**src/rtl/ha_lane.sv**
```systemverilog
// ha_lane: single-bit combinational half-adder cell
module ha_lane (
  input  logic a,
  input  logic b,
  output logic sum,
  output logic carry
);
  assign sum   = a ^ b;
  assign carry = a & b;
endmodule

```
**src/rtl/half_adder.sv**
```systemverilog
// half_adder: independent half-adder lanes with a registered result and a saturating carry-event counter
module half_adder #(
  parameter int WIDTH = 1,
  parameter int CNT_W = 16
) (
  input  logic             clk,
  input  logic             rst,
  input  logic [WIDTH-1:0] a,
  input  logic [WIDTH-1:0] b,
  output logic [WIDTH-1:0] sum,
  output logic [WIDTH-1:0] carry,
  input  logic             en,
  output logic [WIDTH-1:0] sum_q,
  output logic [WIDTH-1:0] carry_q,
  output logic             valid_q,
  output logic [CNT_W-1:0] carry_cnt,
  input  logic             cnt_clr
);
  localparam logic [CNT_W-1:0] CNT_MAX = '1;
  for (genvar i = 0; i < WIDTH; i++) begin : g_lane
    ha_lane u_lane (
      .a(a[i]),
      .b(b[i]),
      .sum(sum[i]),
      .carry(carry[i])
    );
  end
  // capture the combinational result when enabled; valid only follows an enabled cycle
  always_ff @(posedge clk) begin
    if (rst) begin
      sum_q   <= '0;
      carry_q <= '0;
      valid_q <= 1'b0;
    end else begin
      valid_q <= en;
      if (en) begin
        sum_q   <= sum;
        carry_q <= carry;
      end
    end
  end
  // count enabled cycles with any carry, clear wins over increment, stick at all-ones
  always_ff @(posedge clk) begin
    if (rst || cnt_clr)
      carry_cnt <= '0;
    else if (en && |carry && carry_cnt != CNT_MAX)
      carry_cnt <= carry_cnt + CNT_W'(1);
  end
endmodule

```
**config.mk**
```make
export PLATFORM = ihp-sg13g2
export DESIGN_NAME = half_adder
export DESIGN_NICKNAME = d
export VERILOG_FILES = /design/src/rtl/ha_lane.sv /design/src/rtl/half_adder.sv
export SDC_FILE = /design/constraint.sdc
export NUM_CORES = 1
export LEC_CHECK = 0
export BUFFER_PORTS_ARGS = -buffer_cell sg13g2_buf_2
export CAP_MARGIN = 40
export CORE_MARGIN = 20
export CORE_UTILIZATION = 40
export DETAILED_ROUTE_END_ITERATION = 8
export SLEW_MARGIN = 20
export SYNTH_ARGS = -nofsm -noshare
export SYNTH_HDL_FRONTEND = slang
export SYNTH_SLANG_ARGS = --single-unit
```
**constraint.sdc**
```tcl
create_clock -name clk -period 2.25 [get_ports clk]
set_input_delay 0.1125 -clock clk [delete_from_list [all_inputs] [get_ports clk]]
set_output_delay 0.1125 -clock clk [all_outputs]
set_load 0.1 [all_outputs]
```
==> results of run 1 <==
==> kinds of logic after synthesis <==
kind of cell,count (synthesis),share of synthesized area
xor gates and xnor gates,1,0.00724
other,1,0.00362
muxes,2,0.0181
AOI/OAI and AO/OA,13,0.0651
buffers and inverters,13,0.0398
and+or+nand+nor,80,0.402
DFF,19,0.464
==> report_power, final <==
group          switching (µW)  total (µW)  internal (µW)
logic                    37.6        47.9           10.4
clock network            75.2         158           82.9
registers               0.780         460            460
total                     114         667            553
==> metrics by stage <==
| stage | total power, µW | std cells |
|---|---|---|
| 3_5_place_dp | 514 | 173 |
| 4_1_cts | 672 | 179 |
| 2_1_floorplan | 500 | 147 |
| 5_1_grt | 692 | 179 |
| 3_3_place_gp | 513 | 173 |
| 6_report | 667 | 179 |
==> state kept, by name, summed over array words and instances (netlist names) <==
signal,cells
carry_cnt,16
valid_q,1
carry_q,1
sum_q,1
==> metal layers <==
layer	vias to the layer above	track usage	part of all wire
Metal1	582	-	-
Metal2	468	0.133	0.54
Metal3	25	0.0739	0.42
Metal4	2	0.00277	0.031
Metal5	-	0	0.0012
==> Yosys cell counts, drive strengths merged <==
cell,instances,area [µm²]
mux2,2,36.3
nand3b,2,25.4
and2,4,36.3
or2,1,9.07
nor3,3,27.2
inv,8,43.5
nor2b,2,18.1
and3,2,25.4
or4,4,59.9
nand4,17,185
and4,1,14.5
or3,1,12.7
a22oi,1,10.8
xor2,1,14.5
buf,5,36.3
nor2,10,72.6
dfrbpq,19,931
o21ai,3,27.2
tiehi,1,7.26
nand3,20,181
a221oi,2,29.0
nand2b,2,18.1
a21oi,7,63.5
nand2,6,43.5
nor4,5,76.2
==> worst paths after layout <==
check,endpoint,slack [ns],cells past startpoint
worst min register to register,carry_q,0.31,2
worst max register to register,carry_cnt[14],0.79,4
worst min-delay path,valid_q,0.07,2
worst max-delay path,carry_cnt[14],0.79,4
==> area by class of cell <==
type,count,area share
Multi-Input combinational cell,96,0.403
Inverter,8,0.0178
Clock buffer,5,0.0296
Timing Repair Buffer,31,0.111
Sequential cell,19,0.380
Tie cell,19,0.0563
Clock inverter,1,0.00222
==> metrics.md, run 1 <==
| Metric | Value |
|---|---|
| Area Growth Syn to Fin | 22.2% |
| Total grt overflow | 0 |
| Slew Viols, Final | 0 |
| Static Leak | ~0.15 µW |
| Share of cells above drive strength 1 | 0.190 |
| Most used cell, CP | nand4_1 |
| Post-Syn Area | between 2000 and 2500 µm² |
| Place WS | just over 0.8 ns |
| Cell chain of the critical path | nand4_1 > nor4_2 > nand4_1 > a221oi_1 |
| Layout net count | around 190 |
| CORE AREA | just under 5000 µm² |
| Status | finished, final reports clean |
| Hold crit path type | in -> reg |
| Sequential cell area | approximately 930 µm² |
| Worst-path clk slew | roughly 0.04 ns |
| Initial antenna violation count | 0 |
| Buffers on Ports | 26 |
| Clk buf depth | 2 |
| Total Neg Setup Slack | 0 ns |
| Num Clock Sinks | 19 |
| CTS tree | built |
| Vias in the first global route | 1100 |
| Starting Density | 0.418 |
| Design area | about 2400 µm² |
| R2r startpoint | carry_cnt[4] |
| Vias per cell | between 6 and 7 |
| N_diodes | 0 |
| Die area | 12300 µm² |
| DR WL Metal3 | about 1800 µm |
| Final Hold Fails | 0 |
| Utilization after layout | 0.510 |
| Hold Slack | between 0.07 and 0.08 ns |
| WL Metal2 | ~2200 µm |
| Tapcells | 0 |
| Rows | 18 |
| Crit-path max cell delay | 0.37 ns |
| Worst skew pair latency | around 0.19 ns |
| Multi-input logic area | a little under 1000 µm² |
| Least-Margin Pin Slew | between 0.3 and 0.4 ns |
| CP Data Required Time | 2.30 ns |
| Tmin final | approximately 1.5 ns |
| Drt drc | 0 |
| Worst hold start | rst |
| Peak supply drop | between 0.0015 and 0.002 V |
| CP Max Fanout | 8 |
| Die Wd | about 110 µm |
| Drt wl/cell | between 20 and 25 µm |
| Final WS setup | 0.795 ns |
| Post-CTS resize count | 0 |
| Max_slew headroom | 0.857 |
| Final RePlAce weighted congestion | roughly 0.48 |
| Hpwl dp | about 3200 µm |
| Largest net degree at the start of global routing | 9 |
| Syn Area/Cell | roughly 16 µm² |
| Yosys reg bits | 19 |
| Worst endpoint data arrival time | around 1.5 ns |
| Root Buffer | buf_4 |
| H-tree Lvls | 2 |
| Critical path launch point type | flop |
| CP top delay family | simple AND/OR/NAND/NOR gates |
| Fin crit share | 0.647 |
| Final setup vio count | 0 |
| # IOs | 27 |
| Post-CTS Setup Bufs | 0 |
| FMAX | about 700 MHz |
| Num CTS Buffers | 5 |
| Initial drt markers | 39 |
| Syn Inst Count | 129 |
| CP bufs+invs | 0 |
| RSZ-0062 raised after global routing | no |
| Worst Skew | a little over 0.003 ns |
| Placed inst area | around 2400 µm² |
| Most common cell after layout, fill and taps aside | buf_2 |
| # hold bufs at CTS | 0 |
| Commonest cells after routing, fill and taps aside | buf_2 (26), nand3_1 (20), dfrbpq_1 (19), tiehi (19), nand4_1 (17) |
| WS Path Type | reg -> reg |
| Crit. End Element | flop |
| Power per cell area | roughly 270 nW/µm² |
| Number of distinct standard cells referenced by the synthesized netlist | 27 |
| Tot GR Track Use | 0.0504 |
| WL final | a little over 4000 µm |
| First-pass GRT wire length | between 6000 and 7000 µm |
| Via Count | 1077 |
| Metal4 WL post-DR | approximately 130 µm |
| Chip height | roughly 110 µm |
| Max-fanout violation count | 0 |
| Critical path launch point | carry_cnt[4] |
| DRT Pass-1 Iters | 4 |
| Fillers | approximately 300 |
| Synth warn | 1 |
| Antenna viol nets, final | 0 |
| Slowest-stage cell, CP | nor4_2 |
| Max-cap violations | 0 |
| Share of the yosys chip area belonging to registers | 0.464 |
No activity file was read; power rests on OpenSTA's default activity.
==> run 2: changes to the inputs <==
==> constraint.sdc (replaced) <==
create_clock -name clk -period 1.4 [get_ports clk]
set_input_delay 0.07 -clock clk [delete_from_list [all_inputs] [get_ports clk]]
set_output_delay 0.07 -clock clk [all_outputs]
set_load 0.1 [all_outputs]
==> metrics.md, run 2 (synthesized netlist as in run 1, its figures left out) <==
| Metric | Value |
|---|---|
| Status | finished, final reports clean |
| CP Max Fanout | 8 |
| Sequential share of power | 0.677 |
| Rows | 18 |
| Final WS setup | 0.163 ns |
| Switching part of the total | 0.172 |
| Total Neg Setup Slack | 0 ns |
| FMAX | 808 MHz |
| Total grt overflow | 0 |
| H-tree Lvls | 2 |
| Tmin final | roughly 1.2 ns |
| Initial antenna violation count | 0 |
| Root Buffer | buf_4 |
| Sequential cell area | around 950 µm² |
| Die Wd | between 100 and 150 µm |
| Clk buf depth | 2 |
| Final RePlAce weighted congestion | 0.479 |
| Worst-path clk slew | approximately 0.04 ns |
| Critical path launch point type | flop |
| Via Count | about 1100 |
| Placed inst area | approximately 2400 µm² |
| Commonest cells after routing, fill and taps aside | buf_2 (26), nand3_1 (20), tiehi (19), nand4_1 (17), buf_1 (11) |
| RSZ-0062 raised after global routing | no |
| WL final | about 4000 µm |
| Layout net count | 190 |
| Metal2 Usage GRT | 0.131 |
| WS Path Type | reg -> reg |
| Share of cells above drive strength 1 | 0.238 |
| Post-CTS resize count | 0 |
| Final setup vio count | 0 |
| Initial drt markers | 67 |
| DRT Pass-1 Iters | 4 |
| Max-cap violations | 0 |
| Static Leak | between 0.15 and 0.2 µW |
| # IOs | 27 |
| Multi-input logic area | ~990 µm² |
| CP Data Required Time | ~1.5 ns |
| Fin crit share | 0.883 |
| Metal3 Use GR | 0.0692 |
| Biggest register | carry_cnt |
| Most common cell after layout, fill and taps aside | buf_2 |
| Worst Skew | 0.00756 ns |
| Drt drc | 0 |
| Clk network pwr share | 0.252 |
| # hold bufs at CTS | 0 |
| Area Growth Syn to Fin | 25.2% |
| Peak supply drop | 0.00287 V |
| Metal4 Use GR | 0 |
| Slew Viols, Final | 0 |
| Max-fanout violation count | 0 |
| Num Clock Sinks | 19 |
| Place WS | around 0.18 ns |
| Hpwl dp | 3180 µm |
| Worst skew pair latency | between 0.15 and 0.2 ns |
| Tapcells | 0 |
| N_diodes | 0 |
| Busiest grt layer | Metal2 |
| Starting Density | 0.418 |
| Reg2reg path depth | 4 |
| Vias in the first global route | approximately 1100 |
| Vias per cell | around 5.8 |
| First-pass GRT wire length | 6440 µm |
| Largest net degree at the start of global routing | 9 |
| Drt wl/cell | about 22 µm |
| Crit. End Element | flop |
| Hold crit path type | in -> reg |
| Tot GR Track Use | 0.0479 |
| Fillers | roughly 280 |
| Design area | around 2500 µm² |
| Final Hold Fails | 0 |
| Hold Slack | about 0.027 ns |
| Gate power share | 0.071 |
| Net Sw Power | approximately 190 µW |
| Least-Margin Pin Slew | 0.360 ns |
| Largest register FFs | 16 |
| Worst endpoint data arrival time | approximately 1.3 ns |
| Post-CTS Setup Bufs | 0 |
| Die area | 12300 µm² |
| Antenna viol nets, final | 0 |
| Hold Path Stages | 2 |
| Max_slew headroom | 0.857 |
| Num CTS Buffers | 5 |
| CTS tree | built |
| Cell internal pwr | slightly above 900 µW |
| CORE AREA | slightly below 5000 µm² |
| Chip height | ~110 µm |
| Power per cell area | roughly 440 nW/µm² |
| Buffers on Ports | 26 |
## run 2: stage by stage
| stage | instances | power, µW | util |
|---|---|---|---|
| 2_1_floorplan | 147 | 805 | - |
| 3_3_place_gp | 177 | 826 | 0.504 |
| 3_5_place_dp | 177 | 827 | 0.504 |
| 4_1_cts | 185 | 1110 | 0.523 |
| 5_1_grt | 185 | 1130 | 0.523 |
| 6_report | 185 | 1100 | 0.523 |
## run 2: final timing paths
path,from,end,slack (ns)
max reg2reg,carry_cnt[1],carry_cnt[5],0.16
min,rst,valid_q,0.03
min reg2reg,carry_q,carry_q,0.31
max,carry_cnt[1],carry_cnt[5],0.16
## run 2: worst max-delay path: stages, from the launching register on
cell,delay (ns)
dfrbpq_2,0.22
nand3_1,0.25
nor4_2,0.38
nand4_1,0.18
nand4_1,0.07
## run 2: per-layer routing
layer / share of wire / up-vias / routed length [µm]
Metal5: 0 / - / 0
Metal4: 0.025 / 0 / 104
Metal3: 0.42 / 18 / 1700
Metal2: 0.56 / 469 / 2290
Metal1: - / 586 / -
## run 2: cell type report
type,count,area share
Clock buffer,7,0.0347
Clock inverter,1,0.00217
Inverter,8,0.0173
Multi-Input combinational cell,96,0.393
Sequential cell,19,0.378
Tie cell,19,0.0549
Timing Repair Buffer,35,0.120
## run 2: power groups by stage
stage / clock [µW] / combinational, µW / sequential (µW)
after floorplan: 0 / 37.5 / 768
after global placement: 0 / 76.2 / 750
after detailed placement: 0 / 77.4 / 750
after CTS: 287 / 77.6 / 741
after global routing: 306 / 84.3 / 741
final: 276 / 77.9 / 741
